### src/rtl/inverse_scale_2x2.sv
// Back-end of the 2x2 inverse: divides four adjugate elements by the determinant
// through one shared serial restoring divider, producing signed Qx.FRAC results.
module inverse_scale_2x2 #(
  parameter int unsigned FRAC = 4
) (
  input  logic              clk,
  input  logic              rst_n,
  input  logic              in_valid,
  output logic              in_ready,
  input  logic [3:0]        adj11,
  input  logic [3:0]        adj12,
  input  logic [3:0]        adj21,
  input  logic [3:0]        adj22,
  input  logic [7:0]        det,
  output logic              out_valid,
  input  logic              out_ready,
  output logic [FRAC+4:0]   inv11,
  output logic [FRAC+4:0]   inv12,
  output logic [FRAC+4:0]   inv21,
  output logic [FRAC+4:0]   inv22,
  output logic              singular
);

  localparam int unsigned W    = FRAC + 5;
  localparam int unsigned N    = FRAC + 4;
  localparam int unsigned DETW = 8;
  localparam int unsigned CW   = (N > 1) ? $clog2(N) : 1;

  typedef enum logic [1:0] {IDLE, DIV, DONE} state_t;

  state_t          state, state_next;
  logic [3:0]      adj_r [4];
  logic [DETW-1:0] det_r;
  logic [1:0]      idx;
  logic [CW-1:0]   cnt;
  logic [DETW-1:0] rem;
  logic [N-1:0]    quo;
  logic [W-1:0]    inv_r [4];

  logic            accept_c, take_c, last_step_c, last_elem_c;
  logic [DETW-1:0] dmag_c;
  logic [DETW:0]   trial_c;
  logic            ge_c;
  logic [DETW-1:0] rem_next_c;
  logic [N-1:0]    quo_next_c;
  logic [W-1:0]    mag_c, result_c;
  logic            neg_c;

  // Unsigned dividend |a| << FRAC; |a| <= 8 always fits the N bits
  function automatic logic [N-1:0] dividend(input logic [3:0] a);
    logic [3:0] m;
    m = a[3] ? 4'(-a) : a;
    return {m, {FRAC{1'b0}}};
  endfunction

  assign accept_c    = in_valid && in_ready;
  assign take_c      = out_valid && out_ready;
  assign last_step_c = (cnt == CW'(N - 1));
  assign last_elem_c = (idx == 2'd3);

  // One restoring-division step on the current element
  always_comb begin
    dmag_c     = det_r[DETW-1] ? DETW'(-det_r) : det_r;
    trial_c    = {rem, quo[N-1]};
    ge_c       = (trial_c >= {1'b0, dmag_c});
    rem_next_c = ge_c ? DETW'(trial_c - {1'b0, dmag_c}) : DETW'(trial_c);
    quo_next_c = {quo[N-2:0], ge_c};
    mag_c      = W'(quo_next_c);
    neg_c      = adj_r[idx][3] ^ det_r[DETW-1];
    result_c   = neg_c ? W'(-mag_c) : mag_c;
  end

  always_comb begin
    state_next = state;
    case (state)
      IDLE: if (accept_c) state_next = (det == '0) ? DONE : DIV;
      DIV:  if (last_step_c && last_elem_c) state_next = DONE;
      DONE: if (take_c) state_next = IDLE;
      default: state_next = IDLE;
    endcase
  end

  // State plus handshake flags, registered from the next state
  always_ff @(posedge clk or negedge rst_n) begin
    if (!rst_n) begin
      state     <= IDLE;
      in_ready  <= 1'b1;
      out_valid <= 1'b0;
    end else begin
      state     <= state_next;
      in_ready  <= (state_next == IDLE);
      out_valid <= (state_next == DONE);
    end
  end

  always_ff @(posedge clk or negedge rst_n) begin
    if (!rst_n) begin
      for (int i = 0; i < 4; i++) begin
        adj_r[i] <= '0;
        inv_r[i] <= '0;
      end
      det_r    <= '0;
      idx      <= '0;
      cnt      <= '0;
      rem      <= '0;
      quo      <= '0;
      singular <= 1'b0;
    end else if (accept_c) begin
      adj_r[0] <= adj11;
      adj_r[1] <= adj12;
      adj_r[2] <= adj21;
      adj_r[3] <= adj22;
      det_r    <= det;
      idx      <= '0;
      cnt      <= '0;
      rem      <= '0;
      quo      <= dividend(adj11);
      if (det == '0) begin
        singular <= 1'b1;
        for (int i = 0; i < 4; i++) inv_r[i] <= '0;
      end
    end else if (state == DIV) begin
      if (last_step_c) begin
        inv_r[idx] <= result_c;
        idx        <= idx + 2'd1;
        cnt        <= '0;
        rem        <= '0;
        quo        <= dividend(adj_r[idx + 2'd1]);
        if (last_elem_c) singular <= 1'b0;
      end else begin
        cnt <= cnt + CW'(1);
        rem <= rem_next_c;
        quo <= quo_next_c;
      end
    end
  end

  assign inv11 = inv_r[0];
  assign inv12 = inv_r[1];
  assign inv21 = inv_r[2];
  assign inv22 = inv_r[3];

endmodule

### config.mk
export PLATFORM = asap7
export DESIGN_NAME = inverse_scale_2x2
export DESIGN_NICKNAME = d
export VERILOG_FILES = /design/src/rtl/inverse_scale_2x2.sv
export SDC_FILE = /design/constraint.sdc
export NUM_CORES = 1
export LEC_CHECK = 0
export ABC_AREA = 1
export BUFFER_PORTS_ARGS = -buffer_cell BUFx2_ASAP7_75t_R
export CAP_MARGIN = 20
export CORE_MARGIN = 0.5
export CORE_UTILIZATION = 35
export CORNER = TC
export CTS_CLUSTER_SIZE = 16
export DETAILED_ROUTE_END_ITERATION = 7
export GPL_ROUTABILITY_DRIVEN = 1
export HOLD_SLACK_MARGIN = 15.0
export RECOVER_POWER = 50
export SYNTH_ARGS = -nofsm -noshare
export SYNTH_HDL_FRONTEND = slang
export SYNTH_SLANG_ARGS = --single-unit
### constraint.sdc
# times in ps, capacitances in fF
create_clock -name clk -period 551 [get_ports clk]
set_input_delay 27.55 -clock clk [delete_from_list [all_inputs] [get_ports clk]]
set_output_delay 27.55 -clock clk [all_outputs]
set_load 1 [all_outputs]
---- Yosys cells after proc, flatten, opt, wreduce, memory -nomap -nowiden ----
Index checks and enable logic that the tools add are counted.
cells by class
  mux-type cells .......................... 40
  order comparisons ....................... 4
  equal/unequal tests ..................... 6
  add/sub/neg operators ................... 7
  reductions and logical operators ........ 13
  bitwise operators ....................... 3
operator list
  cell                                                      number
  two-way mux 36 bit                                        4
  two-way mux 8 bit                                         8
  bitwise mux 36 bit                                        1
  two-way mux 4 bit                                         6
  demux 9 bit (select 2 bit)                                1
  two-way mux 9 bit                                         2
  binary-select mux 4 bit (select 2 bit)                    2
  two-way mux 2 bit                                         7
  greater-or-equal comparator 9 x 8 -> 1 bit                1
  two-way mux 3 bit                                         3
  negator 8 -> 9 bit                                        1
  logical NOT 8 bit                                         1
  negator 4 bit                                             2
  negator 8 bit                                             1
  subtractor 8 bit                                          1
  equality test 2 bit, second input constant                3
  greater-or-equal comparator 3 bit, second input constant  2
  NOT 2 -> 3 bit                                            2
  one-hot mux 2 bit (3 select lines)                        1
  nonzero test 2 bit                                        3
  two-way mux 1 bit                                         5
  logical AND 1 bit                                         4
  logical NOT 2 bit                                         2
  AND reduction 4 bit                                       1
  other kinds (9)                                           9
word-level totals
  output and inout bits ................... 39
  register bits ........................... 86

---- Longest topological paths before layout ----
Gate-level depths: netlist (run 1).
  word-level depth ........................ 10
  gate-level depth with buffers ........... 16
  depth with buffers taken out ............ 14

---- Worst setup path after synthesis (run 1) ----
No wires, ideal clock.
  path kind ............................... flip-flop to flip-flop
  from .................................... register det_r[0]
  to ...................................... register inv_r (netlist bit inv12[2])
  cell stages (with the launch flop) ...... 15
  clock period less this slack ............ 418.2 ps
  arrival ................................. 390.6 ps
  path buffers ............................ 0
  slack ................................... 132.8 ps
  setup time .............................. 27.6 ps
  path through ............................ DFFASRHQNx1 INVx1 NAND2x1 AOI21x1 INVx1 FAx1 FAx1 NAND2x1 AND2x4 AOI21x1 NOR2x2 NOR2x2 AO21x1 XOR2x2 OAI21x1
on the way
  word-level cells in the longest chain between the ends .. 9
ends and longest elaborated chain
  what                                          RTL line  RTL
  start: declaration                            33        logic [DETW-1:0] det_r;
  start signal: assignment                      113       det_r <= det;
  negator 8 bit                                 63        dmag_c = det_r[DETW-1] ? DETW'(-det_r) : det_r;
  two-way mux 8 bit *                           63
  greater-or-equal comparator 9 x 8 -> 1 bit *  65        ge_c = (trial_c >= {1'b0, dmag_c});
  negator 8 -> 9 bit *                          70        result_c = neg_c ? W'(-mag_c) : mag_c;
  two-way mux 9 bit *                           70
  bitwise mux 36 bit *                          124       inv_r[idx] <= result_c;
  two-way mux 36 bit *                          123       if (last_step_c) begin
  two-way mux 36 bit *                          122       end else if (state == DIV) begin
  two-way mux 36 bit *                          108       end else if (accept_c) begin
  end signal: indexed assignment                124
  end: declaration                              38        logic [W-1:0] inv_r [4];
Mark *: on every way between the ends. The rest lies on a longest branch, timed or not. The select of a mux whose other input is x is not followed.
A chain may end at the register's enable or synchronous reset.

---- Final worst setup path (run 1) ----
  from .................................... register det_r[7]
  to ...................................... register inv_r (netlist bit inv12[2])
on the way
  word-level cells in the longest chain between the ends .. 9
  elaborated cells between the ends (all ways) .. 10
  classes of those cells .................. add/sub: 2; order compare: 1; mux: 6; bitwise: 1
ends and longest elaborated chain
  what                                        RTL line
  negator 8 bit                               63
  two-way mux 8 bit                           63
  greater-or-equal comparator 9 x 8 -> 1 bit  65
  negator 8 -> 9 bit                          70
  two-way mux 9 bit *                         70
  bitwise mux 36 bit *                        124
  two-way mux 36 bit *                        123
  two-way mux 36 bit *                        122
  two-way mux 36 bit *                        108
Marked as above.

==> reports/qor.txt, run 1 <==
status: completed
Tcrit/Tclk final: 88.2%
Reg power frac: 27.0%
slowest stage cell on the critical path: DFFASRHQNx1
dpl cells: 780
worst vdd ir: 0.00399 V
post-route ant nets: 0
most frequent cell after synthesis: INVx1
CTS Buf Count: 9
yosys synthesis warning count: 1
Seq/Total Area, Yosys: 44.0%
cell internal pwr: 0.678 mW
dominant synthesized flop cell: DFFASRHQNx1
Area Growth Syn to Fin: 22.7%
Layout fillers: 1093
Layout Skew: 4.48 ps
max cap viols: 0
CTS tree: done
area leader, netlist: DFFASRHQNx1
maximum clock insertion buffer count: 2
final cell count without fillers: 851
Combinational Power Share: 63.8%
Final #Nets: 771
setup tns final: 0 ps
critical path's largest stage delay: 105 ps
Worst path top cell family by delay: simple AND/OR/NAND/NOR gates
leakage power: 57.1 nW
DRC: 0
Clk network pwr share: 9.1%
pre-CTS setup slack: 64.2 ps
Worst-path clk slew: 27 ps
# setup viols final: 0
crit path DAT: 532 ps
gr usage total: 7.79%
worst hold start: out_ready
row cnt: 53
Synth Area per Inst: 0.136 sq um
P per Cell Area: 14100 nW/um^2
post-CTS setup buffers: 0
post-route minimum period: 486 ps
Final Hold Fails: 0
Hold Crit Class: input pin to flip-flop
gr ovfl total: 0
Final Wtd Congestion: 0.533
FF-to-FF Start: det_r[7]$_DFFE_PN0P_
Distinct cells, synth: 37
critical path class: flip-flop to flip-flop
Area contributors post-synth: DFFASRHQNx1 44%, INVx1 6.8%, NAND2x1 6.2%
crit-path max FO: 14
worst setup path startpoint: det_r[7]$_DFFE_PN0P_
DIE WIDTH: 15.5 um
Yosys reg bits: 85
crit-path cells: INVx4, NOR2x1, AOI21x1, INVx1, FAx1, FAx1, NAND2x1, AND2x4, AOI21x1, NOR2x2, NOR2x2, AO21x1, XOR2x2, OAI21x1
top post-synthesis cells by count: 114 x INVx1, 85 x DFFASRHQNx1, 52 x NAND2x1
die footprint: 239 sq um
drt total wl: 1.47 mm
Async S/R FF share, synth: 100%
required time worst endpoint: 598 ps
hold_buf cts: 55
Worst-Margin Slew: 212 ps
FMAX: 2060 MHz
share of the synthesized area in the top cell type: 44.0%
drt initial violations: 140
Setup crit start kind: flip-flop
largest net degree at the start of global routing: 45
Final WS setup: 65.3 ps
total number of vias: 5253
clk sink count: 85
DR vias/cell: 6.17
Die Y: 15.5 um
multi-input logic area: 34.5 sq um
WL/cell: 1.72 um
Post-DP Area: 83.8 sq um
clock latency at the later pin of the worst-skew pair: 66 ps
Syn Inst Count: 538
diode count: 0
Clock Tree Root: BUFx4
Core ar.: 206 sq um
DRT Pass-1 Iters: 4
slew margin rel.: 33.9%
top-level port count: 67
Post-Syn Area: 73.3 sq um
sequential cell area: 32.2 sq um
Slew Viols, Final: 0
final HPWL from detailed placement: 1.11 mm
vias in the first global route: 5044
port buffer count: 66
first-pass GRT wire length: 2.42 mm
ratio of cells with drive above 1 in the final layout: 25.9%
Design Area, Final: 89.9 sq um
Sw Share: 46.6%
switching power: 0.592 mW
post-layout utilization of the core: 43.6%
PostCTS Resize Cnt: 0
RSZ-0062 raised after global routing: no
htree depth: 3
Starting Density: 35.5%
crit path buf inv count: 2
crit end category: flip-flop
-- routing by layer --
layer	GRT usage, %	wire length [um]	vias up
M2	19.3	608	2900
M1	-	-	2046
M4	1.86	115	35
M3	15.1	713	270
M6	0	0	0
M7	0	0	-
M5	1.83	29	2
-- final cells by class --
class / count / share of cell area (%)
Clock buffer: 11 / 1.44
Multi-Input combinational cell: 319 / 38.3
Tie cell: 85 / 4.14
Timing Repair Buffer: 124 / 10.1
Tap cell: 106 / 3.44
Sequential cell: 85 / 35.8
Inverter: 116 / 5.71
Clock inverter: 5 / 0.989
-- state kept, by name, indices dropped and copies added, names as in the netlist, 2 cells and up --
register  flops
inv21         9
inv12         9
quo           8
rem           8
inv11         9
inv22         9
adj_r        16
det_r         8
cnt           3
idx           2
-- logic make-up (layout without fill, tap and decap cells) --
family / after synthesis / count (layout) / share of synthesized area [%]
AND/OR/NAND/NOR: 147 / 147 / 18.8
flip-flops: 85 / 85 / 44.0
adder cells (fa/ha/maj): 3 / 3 / 0.836
buffers and inverters: 133 / 256 / 8.90
other: 1 / 85 / 0.0597
AO/OA/AOI/OAI: 149 / 149 / 23.0
XOR/XNOR: 20 / 20 / 4.40
-- stage by stage --
step | power (mW) | hold slack, ps
after floorplan | 1.05 | 0.882
after global placement | 1.15 | 53.5
after detailed placement | 1.16 | 53.7
after CTS | 1.28 | 18.1
after global routing | 1.33 | 15.4
final | 1.27 | 19.7
-- path summary, 6_finish.rpt --
check                                        to  slack (ps)  depth (start not counted)
max                        inv12[2]$_DFFE_PN0P_          65                         14
min                         out_valid$_DFF_PN0_          20                          5
max reg2reg                inv12[2]$_DFFE_PN0P_          65                         14
min reg2reg                inv22[5]$_DFFE_PN0P_          58                          1
max in group asynchronous    rem[0]$_DFFE_PN0P_         372                          4
min in group asynchronous  det_r[2]$_DFFE_PN0P_          22                          3
-- layout by cell type (no fill, tap or decap), types with 5 or more instances in the layout --
cell / synthesis / final
AND2x2: 18 / 18
NAND2x1: 52 / 52
BUFx2: 15 / 122
INVx1: 114 / 114
XOR2x2: 16 / 16
TIEHIx1: 1 / 85
AO21x1: 46 / 46
AND3x1: 27 / 27
BUFx4: 0 / 9
AO32x1: 8 / 8
NAND3x1: 5 / 5
OA21x2: 5 / 5
AOI22x1: 6 / 6
DFFASRHQNx1: 85 / 85
OAI22x1: 9 / 9
AOI21x1: 18 / 18
AO22x1: 13 / 13
NOR2x1: 30 / 30
OAI21x1: 36 / 36
-- power groups by stage --
stage                     sequential [mW]  clock (mW)  combinational, mW
after floorplan                     0.335           0              0.710
after global placement              0.348           0              0.801
after detailed placement            0.350           0              0.809
after CTS                           0.344       0.118              0.820
after global routing                0.349       0.124              0.860
final                               0.343       0.116              0.811
-- worst register-to-register path: stages (launching register included) --
cell         delay [ps]
DFFASRHQNx1         105
INVx4                29
NOR2x1               17
AOI21x1              22
INVx1                18
FAx1                 32
FAx1                 33
NAND2x1              24
AND2x4               21
AOI21x1              18
NOR2x2               24
NOR2x2               39
AO21x1               35
XOR2x2               35
OAI21x1              15
Power figures use the tool's default switching activity.
==> inputs of run 2 (changes only) <==
- CELL_PAD_IN_SITES_DETAIL_PLACEMENT: not set -> 0
- CELL_PAD_IN_SITES_GLOBAL_PLACEMENT: not set -> 1
- PLACE_DENSITY: not set -> 0.72
==> run 2 against run 1 <==
Against the previous run: sequential share of layout area is essentially flat; sequential cell count unchanged; worst setup slack got worse by 1.2 ps; cell area barely moved; critical endpoint unchanged; largest cell class unchanged; largest power group unchanged.
==> reports/qor.txt, run 2 (same netlist as run 1, synthesis figures left out) <==
critical path class: flip-flop to flip-flop
Post-DP Area: 83.7 sq um
top-level port count: 67
vias in the first global route: 5074
CTS Buf Count: 9
FMAX: 2050 MHz
# setup viols final: 0
gr usage total: 7.86%
Worst path top cell family by delay: simple AND/OR/NAND/NOR gates
CTS tree: done
DIE WIDTH: 15.5 um
Clock Tree Root: BUFx4
DRT Pass-1 Iters: 3
status: completed
row cnt: 53
Layout Skew: 5.06 ps
slew margin rel.: 11.3%
WL/cell: 1.72 um
required time worst endpoint: 598 ps
Area Growth Syn to Fin: 22.8%
commonest non-fill, non-tap cell in the layout: BUFx2
post-route minimum period: 487 ps
setup tns final: 0 ps
DR vias/cell: 6.12
hold_buf cts: 55
Tcrit/Tclk final: 88.4%
Design Area, Final: 90.0 sq um
port buffer count: 66
post-CTS setup buffers: 0
final HPWL from detailed placement: 1.12 mm
Slew Viols, Final: 0
worst vdd ir: 0.00385 V
DRC: 0
die footprint: 239 sq um
clk sink count: 85
critical path's largest stage delay: 105 ps
first-pass GRT wire length: 2.45 mm
leakage power: 57.1 nW
Worst-Margin Slew: 284 ps
crit path buf inv count: 2
diode count: 0
htree depth: 3
Final Wtd Congestion: 0.531
RSZ-0062 raised after global routing: no
crit end category: flip-flop
PostCTS Resize Cnt: 0
largest net degree at the start of global routing: 62
Hold Crit Class: input pin to async pin
P per Cell Area: 14100 nW/um^2
gr ovfl total: 0
drt total wl: 1.47 mm
Worst-path clk slew: 29 ps
ratio of cells with drive above 1 in the final layout: 26.0%
Final Hold Fails: 0
Final #Nets: 772
crit path DAT: 534 ps
most frequent cells in the layout: 123 x BUFx2, 114 x INVx1, 85 x DFFASRHQNx1, 85 x TIEHIx1, 52 x NAND2x1
Core ar.: 206 sq um
total power: 1.27 mW
drt initial violations: 99
total number of vias: 5216
max cap viols: 0
Starting Density: 35.5%
Die Y: 15.5 um
Hold WS: 20.2 ps
clock latency at the later pin of the worst-skew pair: 67 ps
slowest stage cell on the critical path: DFFASRHQNx1
crit-path max FO: 14
post-route ant nets: 0
maximum clock insertion buffer count: 2
largest reg by FF count: adj_r
number of flip-flops in the largest register: 16
crit-path cells: INVx4, NOR2x1, AOI21x1, INVx1, FAx1, FAx1, NAND2x1, AND2x4, AOI21x1, NOR2x2, NOR2x2, AO21x1, XOR2x2, OAI21x1
Setup crit start kind: flip-flop
## run 2: changes by cell type in the layout (fill, tap and decap cells not counted)
cell	delta
CKINVDCx5p33	-2
INVx5	+2
INVx4	-2
INVx6	+1
BUFx10	-1
CKINVDCx6p67	+2
BUFx2	+1
## run 2: path summary, 6_finish.rpt
check	to	slack [ps]	startpoint	cells after the start
worst min-delay path	det_r[5]$_DFFE_PN0P_	20	rst_n	4
worst max-delay path	inv12[2]$_DFFE_PN0P_	64	det_r[7]$_DFFE_PN0P_	14
worst max register to register	inv12[2]$_DFFE_PN0P_	64	det_r[7]$_DFFE_PN0P_	14
max in group asynchronous	cnt[0]$_DFFE_PN0P_	428	rst_n	4
worst min register to register	inv21[4]$_DFFE_PN0P_	58	inv21[4]$_DFFE_PN0P_	1
min in group clk	adj_r[10]$_DFFE_PN0P_	21	adj12[2]	5
## run 2: worst min-delay path, delay by kind of cell
| kind | cells | cell delay (ps) |
|---|---|---|
| buffers and inverters | 4 | 98 |
## run 2: layout make-up
cell class              count  area [sq um]
well taps                 106          3.09
clock buffers              10          1.09
tie cells                  85          3.72
inverters                 116          5.13
fillers                  1114           116
multi-input cells         319          34.5
clock inverters             6          1.09
repair buffers            125          9.14
flip-flops and latches     85          32.2
## run 2: per-layer routing
layer	global-route usage (%)	routed length (um)	vias to the layer above
M5	1.93	27	0
M1	-	-	2047
M2	19.2	634	2932
M3	15.7	724	204
M6	0	0	0
M4	1.53	82	33
M7	0	0	-
## run 2: where the power goes
group	switching [mW]	internal [mW]
combinational	0.463	0.349
sequential	0.0622	0.281
clock	0.0737	0.0434
total	0.599	0.673
## run 2: through the flow
stage / utilization [%] / worst slack [ps] / instances
2_1_floorplan: - / 133 / 622
3_3_place_gp: 40.6 / 67.7 / 780
3_5_place_dp: 40.6 / 63.4 / 780
4_1_cts: 43.6 / 60.7 / 851
5_1_grt: 43.6 / 45.8 / 852
6_report: 43.6 / 64.1 / 852
==> inputs of run 3 (changes only) <==
- PLACE_DENSITY: 0.72 -> 0.61
==> run 3 against run 2 <==
Against the previous run: sequential cell count is the same; clock skew down 0.20 ps; fmax up 5.1%; clock power about the same; wire length is 6.3% higher; global-route usage up 0.40 points; clock-buffer cell count did not move; highest routed layer unchanged; worst setup slack better by 24 ps.
==> reports/qor.txt, run 3 (same netlist as run 1, synthesis figures left out) <==
status: completed
dpl cells: 781
maximum clock insertion buffer count: 2
clock latency at the later pin of the worst-skew pair: 67 ps
FF-to-FF Start: det_r[0]$_DFFE_PN0P_
Clk network pwr share: 9.2%
leakage power: 57.5 nW
CTS Buf Count: 9
crit end category: flip-flop
WL/cell: 1.82 um
final HPWL from detailed placement: 1.16 mm
setup tns final: 0 ps
Worst-path clk slew: 29 ps
DRC: 0
Die Y: 15.5 um
Combinational Power Share: 64.3%
diode count: 0
reg2reg end: inv22[2]$_DFFE_PN0P_
commonest non-fill, non-tap cell in the layout: BUFx2
clk sink count: 85
Hold Crit Class: input pin to flip-flop
Tcrit/Tclk final: 84.1%
Setup crit start kind: flip-flop
htree depth: 3
port buffer count: 66
Worst R2R Path Depth: 14
post-route ant nets: 0
Area Growth Syn to Fin: 22.9%
# setup viols final: 0
first-pass GRT wire length: 2.55 mm
DRT Pass-1 Iters: 4
post-route minimum period: 463 ps
P per Cell Area: 14200 nW/um^2
number of flip-flops in the largest register: 16
worst setup path startpoint: det_r[0]$_DFFE_PN0P_
Starting Density: 35.5%
drt total wl: 1.56 mm
critical path class: flip-flop to flip-flop
Layout fillers: 1136
required time worst endpoint: 598 ps
worst hold start: adj12[2]
Worst-Margin Slew: 266 ps
total number of vias: 5281
switching power: 0.604 mW
worst vdd ir: 0.00366 V
crit-path max FO: 14
PostCTS Resize Cnt: 0
top-level port count: 67
largest net degree at the start of global routing: 57
crit path DAT: 510 ps
gr usage total: 8.26%
most frequent cells in the layout: 126 x BUFx2, 114 x INVx1, 85 x DFFASRHQNx1, 85 x TIEHIx1, 52 x NAND2x1
FF-to-FF setup slack: 88 ps
Final #Nets: 776
CTS tree: done
largest reg by FF count: adj_r
Slew Viols, Final: 0
drt initial violations: 111
DR vias/cell: 6.17
gr ovfl total: 0
DIE WIDTH: 15.5 um
ratio of cells with drive above 1 in the final layout: 26.4%
Reg power frac: 26.6%
max cap viols: 0
end of the critical path: inv22[2]$_DFFE_PN0P_
die footprint: 239 sq um
RSZ-0062 raised after global routing: no
FMAX: 2160 MHz
cell internal pwr: 0.676 mW
Final Hold Fails: 0
final cell count without fillers: 856
Clock Tree Root: BUFx4
Core ar.: 206 sq um
slew margin rel.: 17.0%
Layout Skew: 4.86 ps
Sw Share: 47.2%
vias in the first global route: 5068
Final Wtd Congestion: 0.538
row cnt: 53
-- run 3: through the flow --
step	hold slack [ps]	worst slack (ps)	cell area, sq um	util [%]	power (mW)
detailed placement	52.6	87.3	83.8	40.6	1.17
floorplan	0.882	133	76.9	-	1.05
global placement	52.3	96.0	83.8	40.6	1.16
finish	21.7	87.6	90.0	43.6	1.28
global route	17.6	66.5	90.0	43.6	1.34
CTS	15.7	84.7	90.0	43.6	1.29
-- run 3: layer usage --
| layer | GRT usage, % | routed length, um | vias up |
|---|---|---|---|
| M3 | 16.7 | 772 | 176 |
| M7 | 0 | 0 | - |
| M4 | 1.89 | 68 | 33 |
| M5 | 1.52 | 24 | 0 |
| M2 | 20.1 | 696 | 3016 |
| M6 | 0 | 0 | 0 |
| M1 | - | - | 2056 |
-- run 3: area by class of cell --
| type | count | area (sq um) | area share [%] |
|---|---|---|---|
| flip-flops and latches | 85 | 32.2 | 35.8 |
| clock inverters | 6 | 0.846 | 0.939 |
| inverters | 116 | 5.13 | 5.70 |
| repair buffers | 129 | 9.45 | 10.5 |
| tie cells | 85 | 3.72 | 4.13 |
| well taps | 106 | 3.09 | 3.43 |
| clock buffers | 10 | 1.12 | 1.25 |
| multi-input cells | 319 | 34.5 | 38.3 |
-- run 3: worst min path at each step --
stage	cells past startpoint	slack, ps	endpoint
after global routing	5	18	adj_r[10]$_DFFE_PN0P_
after detailed placement	2	53	adj_r[5]$_DFFE_PN0P_
final	5	22	adj_r[10]$_DFFE_PN0P_
after global placement	2	52	adj_r[5]$_DFFE_PN0P_
after CTS	5	16	in_ready$_DFF_PN1_
after floorplan	0	0.9	in_ready$_DFF_PN1_
-- run 3: critical path, stage by stage (launching register included) --
cell and delay [ps]:
DFFASRHQNx1 84, INVx1 30, NAND2x1 15, AOI21x1 19
INVx1 18, FAx1 32, FAx1 34, NAND2x1 24
AND2x4 21, AOI21x1 18, NOR2x2 23, NOR2x2 38
AO21x1 35, XOR2x2 35, OAI21x1 15
-- run 3: timing repair --
| action | CTS | global route |
|---|---|---|
| hold endpoints to repair | 57 | 1 |
| hold buffers | 58 | 1 |
| setup buffers | 0 | 0 |
-- run 3: power by group through the flow --
stage               sequential [mW]  combinational (mW)  clock (mW)
floorplan                     0.335               0.710           0
global placement              0.346               0.815           0
CTS                           0.341               0.830       0.120
global route                  0.345               0.872       0.126
detailed placement            0.347               0.819           0
finish                        0.340               0.822       0.118
